<file path="src/rtl/frame_scheduler_pkg.sv">
`default_nettype none
// +----------------------------------------------------------------------+
// | Module      : frame_scheduler_pkg                                    |
// | Description : Shared types and constants for the frame scheduler.    |
// | Revision    : 1.0 - initial release                                  |
// +----------------------------------------------------------------------+
package frame_scheduler_pkg;

  localparam int SIZE_W  = 12;  // image width/height field
  localparam int COUNT_W = 24;  // pixel count; holds 4095*4095

  typedef enum logic [2:0] {
    S_IDLE   = 3'd0,
    S_LAUNCH = 3'd1,
    S_RUN    = 3'd2,
    S_GAP    = 3'd3,
    S_REJECT = 3'd4
  } state_e;

  localparam logic [1:0] ST_OK      = 2'b00;
  localparam logic [1:0] ST_SIZE    = 2'b01;
  localparam logic [1:0] ST_TIMEOUT = 2'b10;

endpackage
`default_nettype wire

</file>
<file path="src/rtl/frame_rr_arbiter.sv">
`default_nettype none
// +----------------------------------------------------------------------+
// | Module      : frame_rr_arbiter                                       |
// | Description : 2-way round-robin arbiter; priority flips to the       |
// |               requester not granted last whenever advance_i is set.  |
// | Revision    : 1.0 - initial release                                  |
// +----------------------------------------------------------------------+
module frame_rr_arbiter (
  input  logic       clk,
  input  logic       rst,
  input  logic [1:0] req_i,
  input  logic       advance_i,
  output logic [1:0] grant_o
);

  // prio_q names the requester that wins on contention; 0 after reset
  logic prio_q;
  logic prio_d;

  // Grant the lone requester, or the priority holder when both ask
  always_comb begin
    grant_o = req_i;
    if (req_i == 2'b11) begin
      grant_o = prio_q ? 2'b10 : 2'b01;
    end
    prio_d = prio_q;
    if (advance_i && (grant_o != 2'b00)) begin
      prio_d = ~grant_o[1];
    end
  end

  // Priority register
  always_ff @(posedge clk or negedge rst) begin
    if (!rst) begin
      prio_q <= 1'b0;
    end else begin
      prio_q <= prio_d;
    end
  end

endmodule
`default_nettype wire

</file>
<file path="src/rtl/frame_scheduler.sv">
`default_nettype none
// +----------------------------------------------------------------------+
// | Module      : frame_scheduler                                        |
// | Description : Accepts frame jobs from two requesters, launches the   |
// |               filter, counts output pixels, reports completion and   |
// |               enforces an idle gap between frames.                   |
// | Revision    : 1.0 - initial release                                  |
// +----------------------------------------------------------------------+
module frame_scheduler
  import frame_scheduler_pkg::*;
#(
  parameter int MIN_SIZE = 2,
  parameter int GAP      = 4,
  parameter int TIMEOUT  = 4096
) (
  input  logic              clk,
  input  logic              rst,
  input  logic [1:0]        req_valid,
  output logic [1:0]        req_ready,
  input  logic [SIZE_W-1:0] req0_size_x,
  input  logic [SIZE_W-1:0] req0_size_y,
  input  logic [SIZE_W-1:0] req1_size_x,
  input  logic [SIZE_W-1:0] req1_size_y,
  output logic              start,
  output logic [SIZE_W-1:0] size_x,
  output logic [SIZE_W-1:0] size_y,
  input  logic              pixel_valid,
  output logic              busy,
  output logic              done_valid,
  output logic              done_id,
  output logic [1:0]        done_status
);

  localparam int TMO_W = $clog2(TIMEOUT + 1);
  localparam int GAP_W = (GAP > 1) ? $clog2(GAP + 1) : 1;

  state_e             state_q, state_d;
  logic [SIZE_W-1:0]  size_x_q, size_x_d;
  logic [SIZE_W-1:0]  size_y_q, size_y_d;
  logic               id_q, id_d;
  logic [COUNT_W-1:0] total_q, total_d;
  logic [COUNT_W-1:0] count_q, count_d;
  logic [TMO_W-1:0]   tmo_q, tmo_d;
  logic [GAP_W-1:0]   gap_q, gap_d;
  logic               done_valid_q, done_valid_d;
  logic               done_id_q, done_id_d;
  logic [1:0]         done_status_q, done_status_d;

  logic [1:0]         w_req;
  logic [1:0]         w_grant;
  logic               w_accept;
  logic               w_sel;
  logic [SIZE_W-1:0]  w_sel_x;
  logic [SIZE_W-1:0]  w_sel_y;
  logic               w_reject;
  logic [TMO_W-1:0]   w_tmo_inc;

  // Requests are only visible to the arbiter while idle
  assign w_req    = (state_q == S_IDLE) ? req_valid : 2'b00;
  assign w_accept = |w_grant;
  assign w_sel    = w_grant[1];
  assign w_sel_x  = w_sel ? req1_size_x : req0_size_x;
  assign w_sel_y  = w_sel ? req1_size_y : req0_size_y;
  assign w_reject = (w_sel_x < SIZE_W'(MIN_SIZE)) || (w_sel_y < SIZE_W'(MIN_SIZE));
  assign w_tmo_inc = tmo_q + TMO_W'(1);

  frame_rr_arbiter u_arb (
    .clk       (clk),
    .rst       (rst),
    .req_i     (w_req),
    .advance_i (w_accept),
    .grant_o   (w_grant)
  );

  // Next-state and datapath updates; start is decoded from LAUNCH
  always_comb begin
    state_d       = state_q;
    size_x_d      = size_x_q;
    size_y_d      = size_y_q;
    id_d          = id_q;
    total_d       = total_q;
    count_d       = count_q;
    tmo_d         = tmo_q;
    gap_d         = gap_q;
    done_valid_d  = 1'b0;
    done_id_d     = done_id_q;
    done_status_d = done_status_q;
    start         = 1'b0;
    case (state_q)
      S_IDLE: begin
        if (w_accept) begin
          id_d = w_sel;
          if (w_reject) begin
            // Rejected jobs leave the filter configuration untouched
            state_d       = S_REJECT;
            done_valid_d  = 1'b1;
            done_id_d     = w_sel;
            done_status_d = ST_SIZE;
          end else begin
            size_x_d = w_sel_x;
            size_y_d = w_sel_y;
            state_d  = S_LAUNCH;
          end
        end
      end
      S_LAUNCH: begin
        start   = 1'b1;
        total_d = COUNT_W'(size_x_q) * COUNT_W'(size_y_q);
        count_d = '0;
        tmo_d   = '0;
        state_d = S_RUN;
      end
      S_RUN: begin
        if (pixel_valid) begin
          // The last pixel takes precedence over a coincident timeout
          count_d = count_q + COUNT_W'(1);
          tmo_d   = '0;
          if (count_q == total_q - COUNT_W'(1)) begin
            state_d       = S_GAP;
            gap_d         = GAP_W'(GAP - 1);
            done_valid_d  = 1'b1;
            done_id_d     = id_q;
            done_status_d = ST_OK;
          end
        end else begin
          tmo_d = w_tmo_inc;
          if (w_tmo_inc == TMO_W'(TIMEOUT)) begin
            state_d       = S_GAP;
            gap_d         = GAP_W'(GAP - 1);
            done_valid_d  = 1'b1;
            done_id_d     = id_q;
            done_status_d = ST_TIMEOUT;
          end
        end
      end
      S_GAP: begin
        if (gap_q == '0) begin
          state_d = S_IDLE;
        end else begin
          gap_d = gap_q - GAP_W'(1);
        end
      end
      S_REJECT: begin
        state_d = S_IDLE;
      end
      default: begin
        state_d = S_IDLE;
      end
    endcase
  end

  // State and datapath registers
  always_ff @(posedge clk or negedge rst) begin
    if (!rst) begin
      state_q       <= S_IDLE;
      size_x_q      <= '0;
      size_y_q      <= '0;
      id_q          <= 1'b0;
      total_q       <= '0;
      count_q       <= '0;
      tmo_q         <= '0;
      gap_q         <= '0;
      done_valid_q  <= 1'b0;
      done_id_q     <= 1'b0;
      done_status_q <= ST_OK;
    end else begin
      state_q       <= state_d;
      size_x_q      <= size_x_d;
      size_y_q      <= size_y_d;
      id_q          <= id_d;
      total_q       <= total_d;
      count_q       <= count_d;
      tmo_q         <= tmo_d;
      gap_q         <= gap_d;
      done_valid_q  <= done_valid_d;
      done_id_q     <= done_id_d;
      done_status_q <= done_status_d;
    end
  end

  // req_ready is forced low while reset is held
  assign req_ready   = w_grant & {2{rst}};
  assign size_x      = size_x_q;
  assign size_y      = size_y_q;
  assign busy        = (state_q != S_IDLE);
  assign done_valid  = done_valid_q;
  assign done_id     = done_id_q;
  assign done_status = done_status_q;

endmodule
`default_nettype wire
</file>
<file path="config.mk">
export PLATFORM = ihp-sg13g2
export DESIGN_NAME = frame_scheduler
export DESIGN_NICKNAME = d
export VERILOG_FILES = /design/src/rtl/frame_scheduler_pkg.sv /design/src/rtl/frame_rr_arbiter.sv /design/src/rtl/frame_scheduler.sv
export SDC_FILE = /design/constraint.sdc
export NUM_CORES = 1
export LEC_CHECK = 0
export BUFFER_PORTS_ARGS = -buffer_cell sg13g2_buf_2
export CAP_MARGIN = 20
export CORE_MARGIN = 25
export CORE_UTILIZATION = 45
export CTS_BUF_LIST = sg13g2_buf_4
export DETAILED_ROUTE_END_ITERATION = 7
export SLEW_MARGIN = 5
export SYNTH_ARGS = -nofsm -noshare
export SYNTH_HDL_FRONTEND = slang
export SYNTH_SLANG_ARGS = --single-unit
</file>
<file path="constraint.sdc">
create_clock -name clk -period 3.8 [get_ports clk]
set_input_delay 0.19 -clock clk [delete_from_list [all_inputs] [get_ports clk]]
set_output_delay 0.19 -clock clk [all_outputs]
set_load 0.01 [all_outputs]
</file>
Word-level counts from Yosys, hierarchy flattened. Index checks and enable logic that the tools add are counted.

Bits in registers: 97. Bits in latches: 0. RAM bits: 0. ROM bits: 0. Input bits: 53. Output and inout port bits: 32. Logic and storage cells: 88. Memories: 0.

$add $sub $neg: 4. $mul: 1. Div/mod/pow operators: 0. $lt $le $gt $ge: 2. Equality and inequality tests: 13. Shifts and indexed selects: 0. Muxes and demuxes: 37. Bitwise operators: 3. Reduce and logical (&&, ||, !) cells: 16.

Operators with widths (number): 24-bit case mux with 2 select lines (1); 13-bit case mux with 2 select lines (1); 24-bit by 1-bit adder with 24-bit output, second input constant (1); 24-bit equality test (1); 12-bit by 2-bit < comparator with 1-bit output, second input constant (2); 12-bit by 12-bit multiplier with 24-bit output (1); 12-bit two-way mux (2); 24-bit two-way mux (1); 24-bit by 1-bit subtractor with 24-bit output, second input constant (1); 3-bit two-way mux (7); 2-bit two-way mux (8); 13-bit by 1-bit adder with 13-bit output, second input constant (1); 13-bit equality test, second input constant (1); 13-bit two-way mux (1); 3-bit case mux with 4 select lines (1); 1-bit two-way mux (11); 2-bit inequality test, second input constant (4); 4-bit AND reduction (2); 2-bit nonzero test (4); 3-bit by 2-bit equality test with 1-bit output, second input constant (2); 3-bit logical NOT (2); 3-bit inequality test, second input constant (2); 3-bit case mux with 2 select lines (1); 5-bit AND reduction (1); 14 further kinds (17).

Longest topological paths before layout. Gate-level depths: netlist of run 1.

Word-level depth: 10. Gate-level depth with buffers: 32. Depth with buffers taken out: 24.

By module. Synthesis of run 1 repeated with hierarchy kept, for this count alone.

Cells, all modules: 1714. Area, all modules: 21430.3 um2.

Modules (own cells, without submodules): frame_scheduler (times used 1, cells an instance 1706, area an instance 21321.5 um2, sequential area each 4702.9 um2); frame_rr_arbiter (times used 1, cells an instance 8, area an instance 108.9 um2, sequential area each 49.0 um2).

Least setup slack after synthesis of run 1. Ideal clock, no wire load.

Kind: register -> register. From: register size_x_q[2] (netlist: size_x[2]). To: register total_q[22]. Setup time: 128 ps. Arrival time: 3475 ps. Setup slack: 197 ps. Stages on the path, launching flop included: 30. Buffers on the path: 5. Clock period less this slack: 3603 ps. Path through: dfrbpq_1 buf_16 buf_16 xor2_1 nor3_2 nand4_1 o21ai_1 nand3_1 a22oi_1 nand4_1 a22oi_1 buf_8 nand3b_1 and3_2 buf_8 nand4_1 and3_1 a221oi_1 a21oi_2 o21ai_1 a221oi_1 buf_4 o21ai_1 nand2_2 o21ai_1 a221oi_1 a221oi_1 o21ai_1 xnor2_1 o21ai_1.

Longest elaborated chain between the ends: 1.

Ends and longest elaborated chain: start: declaration (line frame_scheduler.sv:38) `logic [SIZE_W-1:0] size_x_q, size_x_d;`; start signal: assignment (line frame_scheduler.sv:168) `size_x_q <= size_x_d;`; 12-bit by 12-bit multiplier with 24-bit output (line frame_scheduler.sv:108) `total_d = COUNT_W'(size_x_q) * COUNT_W'(size_y_q);`; end signal: assignment (line frame_scheduler.sv:171) `total_q <= total_d;`; end: declaration (line frame_scheduler.sv:41) `logic [COUNT_W-1:0] total_q, total_d;`.

Every way passes these cells. A chain may end at the register's enable or synchronous reset.

Final worst setup path of run 1.
From: register size_x_q[3] (netlist: size_x[3]). To: register total_q[12].

The elaborated chain is that of the path after synthesis.

==> summary.txt, run 1 <==
STA
  • Clk_skew: 0.01429 ns
  • RSZ-0062 raised after global routing: yes
  • Max-fanout violation count: 1
  • Fmax: 0.2521 GHz
  • PnR worst setup slack: -0.1670 ns
  • Max Slew Vio Count: 0
  • Fin crit share: 104.4%
  • Final Hold Fails: 0
  • Fin crit period: 3.967 ns
  • Slew headroom: 84.08%
  • Setup-failing EPs final: 3
  • Hold_ws: 0.09027 ns
  • Worst Tran Pin Value: 0.3991 ns

Clock network
  • CTS buffer count: 17
  • Clk buf depth: 2
  • Cts hold-fix bufs: 0
  • CTS sink cnt: 97
  • CTS tree: built
  • H-tree depth: 4
  • Clk Latency, worst-skew pair: 0.31 ns
  • Root buffer cell: buf_4
  • Reg clk slew, reported paths: 0.06 ns

Yosys
  • Fraction of the yosys area taken by sequential cells: 22.79%
  • Synth unique cells: 39
  • Net Count, Synth: 1771
  • Avg Inst Size Synth: 12.14 sq um
  • Most frequent cell after synthesis: nand2_1
  • Synthesized area: 20850 sq um
  • Mapped Cells: 1718
  • Synth Flop Type: dfrbpq_1
  • Cell taking the most area after synthesis: dfrbpq_1
  • Synth area leaders: dfrbpq_1 (23%), xnor2_1 (13%), nand2_1 (9.5%), o21ai_1 (8.2%), xor2_1 (6.1%)
  • Synth cell count leaders: nand2_1 (272), o21ai_1 (188), xnor2_1 (184), nor2_1 (139), buf_1 (122)
  • Synthesized flop and latch total: 97
  • Top-area cell type share of the netlist area: 22.79%
  • Yosys warning count: 1

Floorplan
  • Rows: 56
  • Die area: 70360 sq um
  • Starting density of the core: 45.91%
  • Die height: 265.3 um
  • Well tap count: 0
  • IO Pins: 85
  • Core box area: 45420 sq um
  • Die Wd: 265.3 um

Pwr
  • Overall Power: 4.587 mW
  • Pwr dens: 209.0 nW/um^2
  • Leak: 1548 nW
  • VDD IR max: 8825 uV

Finish
  • Ratio of cells with drive above 1 in the final layout: 8.947%
  • Area Overhead vs Synth: 5.239%
  • Nets: 1929
  • Number of fill cells: 2814
  • Finished Cell Area: 21940 sq um
  • Antenna Cells: 0

Drt
  • DRT Pass-1 Iters: 5
  • Detailed-route DRC error count: 0
  • WL/cell: 21.41 um
  • Routed Antenna Nets: 0
  • Via-to-Cell Ratio: 5.941
  • Routed WL: 40440 um
  • Starting DRT DRC Count: 521
  • DR vias: 11220

Setup path
  • Cell at the slowest stage of the critical path: dfrbpq_2
  • WP data arrival: 4.14 ns
  • CP required: 3.98 ns
  • End of the worst register-to-register path: total_q[12]
  • Crit path launch type: flip-flop
  • Crit-path max FO: 7
  • Worst setup EP type: flip-flop
  • CP most frequent cell: buf_1
  • Reg2Reg Setup Slack: -0.17 ns
  • CP Class: reg2reg
  • Worst Reg-to-Reg Cells: 36
  • Max incr delay on CP: 0.24 ns
  • Worst flop-to-flop path startpoint: size_x[3]

Placed design
  • Port bufs: 84
  • Area post-placement: 21020 sq um
  • Dpl hpwl: 32880 um
  • Post-place setup slack: -0.1084 ns
  • GP Congestion: 0.5806

Run
  • Max cap viols: 0

GRT
  • Total GRT Usage: 7.462%
  • Global-route wire length before repair: 63870 um
  • Initial antenna violation count: 0
  • Via count of the first global-routing pass: 10620
  • Largest net degree at the start of global routing: 17
  • Total gr overflow: 0

Outcome
  • Failing checks: max-fanout violations, negative setup slack
  • Status: finished, violations left

Hold path
  • Min-delay worst type: in2async
-- critical path, delay by kind of cell, from the launching register on --
family	cells	cell delay, ns
compound gates	4	0.48
flops	1	0.24
xor+xnor	5	0.75
buf+inv	20	1.50
simple gates	7	0.87
-- flip-flops by register name, indices dropped and copies added (netlist names), 2 cells and up --
name         count
gap_q            3
tmo_q           13
total_q         24
size_x          12
size_y          12
state_q          3
done_status      2
count_q         24
-- what timing repair did --
action | CTS | global route
gates resized for setup | 5 | 29
setup buffers | 16 | 53
endpoints found under the setup margin | 3 | 12
pin swaps | 16 | 53
-- worst max-delay path by stage --
stage                             end  cells after the start       from
final                     total_q[12]                     36  size_x[3]
after global routing      total_q[12]                     37  size_x[2]
after CTS                 total_q[22]                     27  size_x[1]
after detailed placement  total_q[22]                     25  size_y[3]
after global placement    total_q[21]                     26  size_x[2]
after floorplan           total_q[22]                     29  size_x[2]
-- layout make-up --
type	count	area, sq um	share of cell area (%)
clock buffer	17	246.8	1.125
sequential	97	4772	21.75
clock inverter	15	81.65	0.3721
inverter	47	255.8	1.166
multi-input combinational	1400	14070	64.11
timing repair buffer	313	2520	11.49
-- kinds of logic (layout without fill, tap and decap cells) --
kind of cell,after synthesis,after routing,synth area share [%]
multiplexers,18,18,1.566
AO/OA/AOI/OAI,353,353,16.33
AND/OR/NAND/NOR,758,758,30.48
XOR/XNOR,271,271,18.87
buffers and inverters,221,392,9.964
flip-flops,97,97,22.79
-- per-layer routing --
| metal | GRT usage [%] | vias to the layer above | wire (um) |
|---|---|---|---|
| Metal5 | 0 | - | 29 |
| Metal4 | 0.03097 | 4 | 1165 |
| Metal3 | 12.85 | 224 | 18940 |
| Metal2 | 17.38 | 5004 | 20300 |
| Metal1 | - | 5990 | - |
-- cells in the final DEF (no fill, tap or decap), drive strengths merged --
cell type / Yosys / routed
a21o: 22 / 22
a21oi: 107 / 107
a221oi: 13 / 13
a22oi: 23 / 23
and2: 79 / 79
and3: 11 / 11
and4: 1 / 1
buf: 173 / 330
dfrbpq: 97 / 97
inv: 47 / 62
mux2: 18 / 18
nand2: 283 / 283
nand2b: 38 / 38
nand3: 43 / 43
nand3b: 9 / 9
nand4: 28 / 28
nor2: 141 / 141
nor2b: 32 / 32
nor3: 28 / 28
nor4: 14 / 14
o21ai: 188 / 188
or2: 46 / 46
or3: 5 / 5
xnor2: 184 / 184
xor2: 87 / 87
-- power breakdown --
part	internal (mW)	switching, mW	total [mW]
clock	0.176	0.259	0.436
sequential	1.59	0.127	1.72
combinational	1.07	1.36	2.43
-- metrics by stage --
stage          instances  setup TNS [ns]  util [%]
6_report            1889         -0.3251     48.31
4_1_cts             1837               0     47.29
3_3_place_gp        1789               0     46.28
3_5_place_dp        1789         -0.2793     46.28
5_1_grt             1889          -2.102     48.31
2_1_floorplan       1718               0         -
Power figures use the tool's default switching activity.
==> run 2: changes to the inputs <==
Settings changed: REMOVE_ABC_BUFFERS set to 1.
==> summary.txt, run 2 (synthesized netlist as in run 1, its figures left out) <==
Floorplan
  • Core box area: 45420 sq um
  • Rows: 56
  • Starting density of the core: 45.91%
  • Well tap count: 0
  • Die area: 70360 sq um
  • Die height: 265.3 um
  • IO Pins: 85
  • Die Wd: 265.3 um

Finish
  • Core Util, Final: 48.11%
  • Antenna Cells: 0
  • Area Overhead vs Synth: 4.786%
  • Top Registers: count_q (24), total_q (24), tmo_q (13)
  • Ratio of cells with drive above 1 in the final layout: 9.539%
  • Layout Cells excl Fill: 1866
  • Most common cell after layout, fill and taps aside: nand2_1
  • Number of fill cells: 2792
  • Area of the multi-input gates: 14080 sq um
  • Commonest cells after routing, fill and taps aside: nand2_1 (270), o21ai_1 (188), xnor2_1 (184)
  • Nets: 1906
  • FF/Latch Area: 4766 sq um

STA
  • Setup-failing EPs final: 0
  • Fmax: 0.2651 GHz
  • Final Hold Fails: 0
  • Fin crit period: 3.772 ns
  • Clk_skew: 0.005435 ns
  • Slew headroom: 83.34%
  • Worst Tran Pin Value: 0.4178 ns
  • Hold_ws: 0.09162 ns
  • Max-fanout violation count: 1
  • RSZ-0062 raised after global routing: yes
  • Fin crit share: 99.26%
  • Max Slew Vio Count: 0

Hold path
  • Hold EP: size_y[0]
  • Min-delay worst type: in2reg
  • Hold path depth: 3
  • HP Start: req1_size_y[0]

Clock network
  • CTS tree: built
  • H-tree depth: 4
  • Reg clk slew, reported paths: 0.05 ns
  • CTS sink cnt: 97
  • Clk buf depth: 2
  • Root buffer cell: buf_4
  • Clk Latency, worst-skew pair: 0.30 ns
  • Cts hold-fix bufs: 0
  • CTS buffer count: 17

Drt
  • WL Metal3: 18380 um
  • DRT Pass-1 Iters: 5
  • Via-to-Cell Ratio: 5.938
  • Top Metal Used: Metal4
  • Starting DRT DRC Count: 558
  • DR vias: 11080
  • Detailed-route DRC error count: 0
  • Metal2 Wirelength: 19970 um
  • Routed Antenna Nets: 0
  • Routed WL: 39520 um
  • Metal4 wire len: 1166 um
  • WL/cell: 21.18 um

Setup path
  • Max incr delay on CP: 0.28 ns
  • Worst Reg-to-Reg Cells: 29
  • End of the worst register-to-register path: total_q[23]
  • Worst flop-to-flop path startpoint: size_y[3]
  • Crit path launch type: flip-flop
  • Reg2Reg Setup Slack: 0.03 ns
  • CP required: 4.00 ns
  • CP most frequent cell: buf_1
  • CP Class: reg2reg
  • Worst setup EP type: flip-flop
  • WP data arrival: 3.97 ns
  • Crit-path max FO: 8
  • Cell at the slowest stage of the critical path: dfrbpq_1

Pwr
  • NetSw: 1.707 mW
  • Pwr dens: 207.6 nW/um^2
  • Leak: 1563 nW
  • Clock power frac: 9.1%
  • VDD IR max: 2910 uV
  • Overall Power: 4.536 mW
  • Sw frac: 37.64%
  • Combinational power share: 53.2%
  • Seq pwr share: 37.7%
  • Internal Pwr Total: 2.827 mW

GRT
  • Via count of the first global-routing pass: 10680
  • Largest net degree at the start of global routing: 17
  • Initial antenna violation count: 0
  • Global-route wire length before repair: 63040 um
  • Total gr overflow: 0
  • Total GRT Usage: 7.357%

Run
  • Max cap viols: 0

Placed design
  • Post-placement cell count: 1783
  • Dpl hpwl: 32530 um
  • GP Congestion: 0.5755
  • Port bufs: 84

Outcome
  • Status: finished, violations left
  • Failing checks: max-fanout violations
## run 2: cell types whose count changed in the layout (fill, tap and decap cells not counted), sizes merged
cell  before  now
buf      330  307
## run 2: stage by stage
stage | worst slack (ns) | setup TNS, ns | instance area (sq um)
floorplan | -0.1791 | -0.3988 | 19030
finish | 0.02819 | 0 | 21850
global route | -0.3366 | -1.579 | 21850
global placement | -0.1176 | -0.2593 | 20990
detailed placement | -0.1875 | -0.5457 | 20990
CTS | 0.003066 | 0 | 21430
## run 2: power by group through the flow
stage	sequential [mW]	combinational, mW	clock (mW)
2_1_floorplan	1.78	1.62	0
3_3_place_gp	1.73	2.23	0
3_5_place_dp	1.73	2.28	0
4_1_cts	1.71	2.32	0.430
5_1_grt	1.73	2.68	0.468
6_report	1.71	2.41	0.414
## run 2: timing repair
action,4_1_cts,5_1_grt
pin swaps,16,53
setup buffers,14,41
gates resized for setup,7,34
setup endpoints to repair,4,14
## run 2: worst max path at each step
stage / from / cells after the start / to
after floorplan: size_x[2] / 24 / total_q[21]
after global placement: size_x[4] / 26 / total_q[21]
after detailed placement: size_x[4] / 27 / total_q[23]
after CTS: size_x[2] / 28 / total_q[22]
after global routing: size_x[2] / 28 / total_q[22]
final: size_y[3] / 29 / total_q[23]
## run 2: final cells by class
cell class,count,area share [%]
clock buffers,17,1.129
clock inverters,15,0.3737
inverters,47,1.171
multi-input cells,1400,64.42
flip-flops and latches,97,21.82
repair buffers,290,11.09
## run 2: per-layer routing
layer / up-vias / GRT usage, %
Metal3: 220 / 12.45
Metal2: 4925 / 17.43
Metal5: - / 0
Metal4: 0 / 0.006195
Metal1: 5936 / -
## run 2: critical path, delay by kind of cell (launching register included)
family	cells	cell delay [ns]
buf+inv	7	0.86
simple gates	8	0.76
flops	1	0.28
compound gates	9	0.94
xor+xnor	5	0.83
==> run 3: changes to the inputs <==
Settings changed: ABC_AREA set to 1.
==> summary.txt, run 3 <==
STA
  • Fmax: 0.2999 GHz
  • Slew headroom: 85.72%
  • PnR worst setup slack: 0.4650 ns
  • Clk_skew: 0.009590 ns
  • Final Hold Fails: 0
  • Setup TNS: 0 ns
  • RSZ-0062 raised after global routing: no
  • Fin crit share: 87.76%
  • Max-fanout violation count: 1
  • Setup-failing EPs final: 0
  • Worst Tran Pin Value: 0.3580 ns
  • Max Slew Vio Count: 0
  • Fin crit period: 3.335 ns

Drt
  • DRT Pass-1 Iters: 4
  • Detailed-route DRC error count: 0
  • Metal2 Wirelength: 17810 um
  • WL Metal3: 15430 um
  • WL/cell: 19.05 um
  • Routed Antenna Nets: 0
  • Via-to-Cell Ratio: 5.553
  • DR vias: 9884
  • Metal4 wire len: 681 um
  • Starting DRT DRC Count: 447
  • Routed WL: 33920 um

Setup path
  • WP data arrival: 3.53 ns
  • Crit-path max FO: 7
  • Cell at the slowest stage of the critical path: dfrbpq_1
  • CP required: 3.99 ns
  • Max incr delay on CP: 0.24 ns
  • Worst flop-to-flop path startpoint: size_x[0]
  • Worst path bufs/invs: 1
  • Worst Reg-to-Reg Cells: 29
  • CP most frequent cell: nand2_2
  • Crit path launch type: flip-flop
  • End of the worst register-to-register path: total_q[23]
  • CP Class: reg2reg
  • Worst setup EP type: flip-flop
  • Reg2Reg Setup Slack: 0.47 ns
  • Largest delay contributor family on the critical path: simple AND/OR/NAND/NOR gates

Outcome
  • Status: finished, violations left
  • Failing checks: max-fanout violations

Floorplan
  • Core box area: 42330 sq um
  • Die area: 66680 sq um
  • Die Wd: 258.2 um
  • IO Pins: 85
  • Well tap count: 0
  • Starting density of the core: 46.10%
  • Rows: 54
  • Die height: 258.2 um

Yosys
  • Synth cell count leaders: nand2_1 (286), inv_1 (201), nor2_1 (178), xnor2_1 (169), a21oi_1 (112)
  • Mapped Cells: 1671
  • Synthesized flop and latch total: 97
  • Synth area leaders: dfrbpq_1 (24%), xnor2_1 (13%), nand2_1 (11%), nor2_1 (6.6%), inv_1 (5.6%)
  • Main combinational cell family by area after synthesis: simple AND/OR/NAND/NOR gates
  • Synth unique cells: 34
  • Fraction of the yosys area taken by sequential cells: 24.35%
  • Compound-Gate Fraction of Synth Area: 9.975%
  • Top-area cell type share of the netlist area: 24.35%
  • Cell taking the most area after synthesis: dfrbpq_1
  • Simple-Gate Fraction of Synth Area: 35.62%
  • Avg Inst Size Synth: 11.68 sq um
  • Synthesized area: 19510 sq um
  • Synth Flop Type: dfrbpq_1
  • Multiplexer area fraction after synthesis: 0.9299%
  • Yosys warning count: 1
  • Most frequent cell after synthesis: nand2_1
  • XOR/XNOR Fraction of Synth Area: 17.71%

Clock network
  • Root buffer cell: buf_4
  • H-tree depth: 4
  • Clk Latency, worst-skew pair: 0.31 ns
  • CTS tree: built
  • Clk buf depth: 2
  • CTS sink cnt: 97
  • Reg clk slew, reported paths: 0.05 ns
  • Post-CTS setup buffers: 0
  • Cts hold-fix bufs: 0
  • CTS buffer count: 17
  • Post-cts resize count: 0

GRT
  • Total GRT Usage: 6.967%
  • Total gr overflow: 0
  • Via count of the first global-routing pass: 9936
  • Initial antenna violation count: 0
  • Largest net degree at the start of global routing: 17
  • Global-route wire length before repair: 56300 um

Placed design
  • Dpl hpwl: 28850 um
  • Post-place setup slack: 0.4996 ns
  • Port bufs: 84
  • GP Congestion: 0.5257

Finish
  • Top Registers: count_q (24), total_q (24), tmo_q (13)
  • Area Overhead vs Synth: 2.873%
  • Commonest cells after routing, fill and taps aside: nand2_1 (286), inv_1 (216), nor2_1 (178)
  • Most common cell after layout, fill and taps aside: nand2_1
  • Nets: 1820
  • Ratio of cells with drive above 1 in the final layout: 10.90%
  • Number of fill cells: 2705
  • Antenna Cells: 0

Run
  • Max cap viols: 0

Hold path
  • Min-delay worst type: in2async
==> run 3: changes by cell type after synthesis, sizes merged, moves of 19 or more <==
cell	change
and2	-54
buf	-88
inv	+159
nand2	+62
nand3	+60
nand4	-19
nor2	+47
o21ai	-126
or2	-40
==> run 3: worst register-to-register path, delay by kind of cell, from the launching register on <==
kind	cells	stage delay [ns]
DFF	1	0.24
buffers and inverters	1	0.20
AOI/OAI and AO/OA	2	0.28
xor gates and xnor gates	5	0.81
and+or+nand+nor	21	1.70
==> run 3: cell type report <==
type / instances / area, sq um / share of cell area (%)
Clock buffer: 17 / 246.8 / 1.229
Clock inverter: 15 / 81.65 / 0.4068
Inverter: 206 / 1130 / 5.631
Multi-Input combinational cell: 1283 / 12530 / 62.43
Sequential cell: 97 / 4752 / 23.67
Timing Repair Buffer: 162 / 1330 / 6.626
==> run 3: through the flow <==
| step | utilization [%] | hold slack [ns] | instance area [sq um] | cells |
|---|---|---|---|---|
| 2_1_floorplan | - | 0.2472 | 18410 | 1586 |
| 3_3_place_gp | 46.63 | 0.2598 | 19740 | 1747 |
| 3_5_place_dp | 46.65 | 0.2620 | 19740 | 1748 |
| 4_1_cts | 47.42 | 0.06588 | 20070 | 1780 |
| 5_1_grt | 47.42 | 0.04157 | 20070 | 1780 |
| 6_report | 47.42 | 0.08951 | 20070 | 1780 |
==> run 3: worst max-delay path by stage <==
stage | endpoint | cells after the start | start
final | total_q[23] | 29 | size_x[0]
after global routing | total_q[23] | 31 | size_y[4]
after CTS | total_q[23] | 32 | size_y[4]
after detailed placement | total_q[23] | 29 | size_x[0]
after global placement | done_id | 25 | total_q[1]
after floorplan | count_q[6] | 7 | state_q[0]
==> run 3: kinds of logic after synthesis <==
group,Yosys count
buffers and inverters,291
xor gates and xnor gates,238
DFF,97
muxes,10
AOI/OAI and AO/OA,205
and+or+nand+nor,830
==> run 3: layer usage <==
layer	GRT usage, %	vias up	part of all wire, %
Metal4	0.1511	0	2.0
Metal3	11.69	131	45
Metal2	16.50	4265	53
Metal5	0	-	0
Metal1	-	5488	-
Power of run 3 is left out: the tool's default activity adds up to more than one toggle a clock period on the data nets, which glitch-free logic cannot reach.
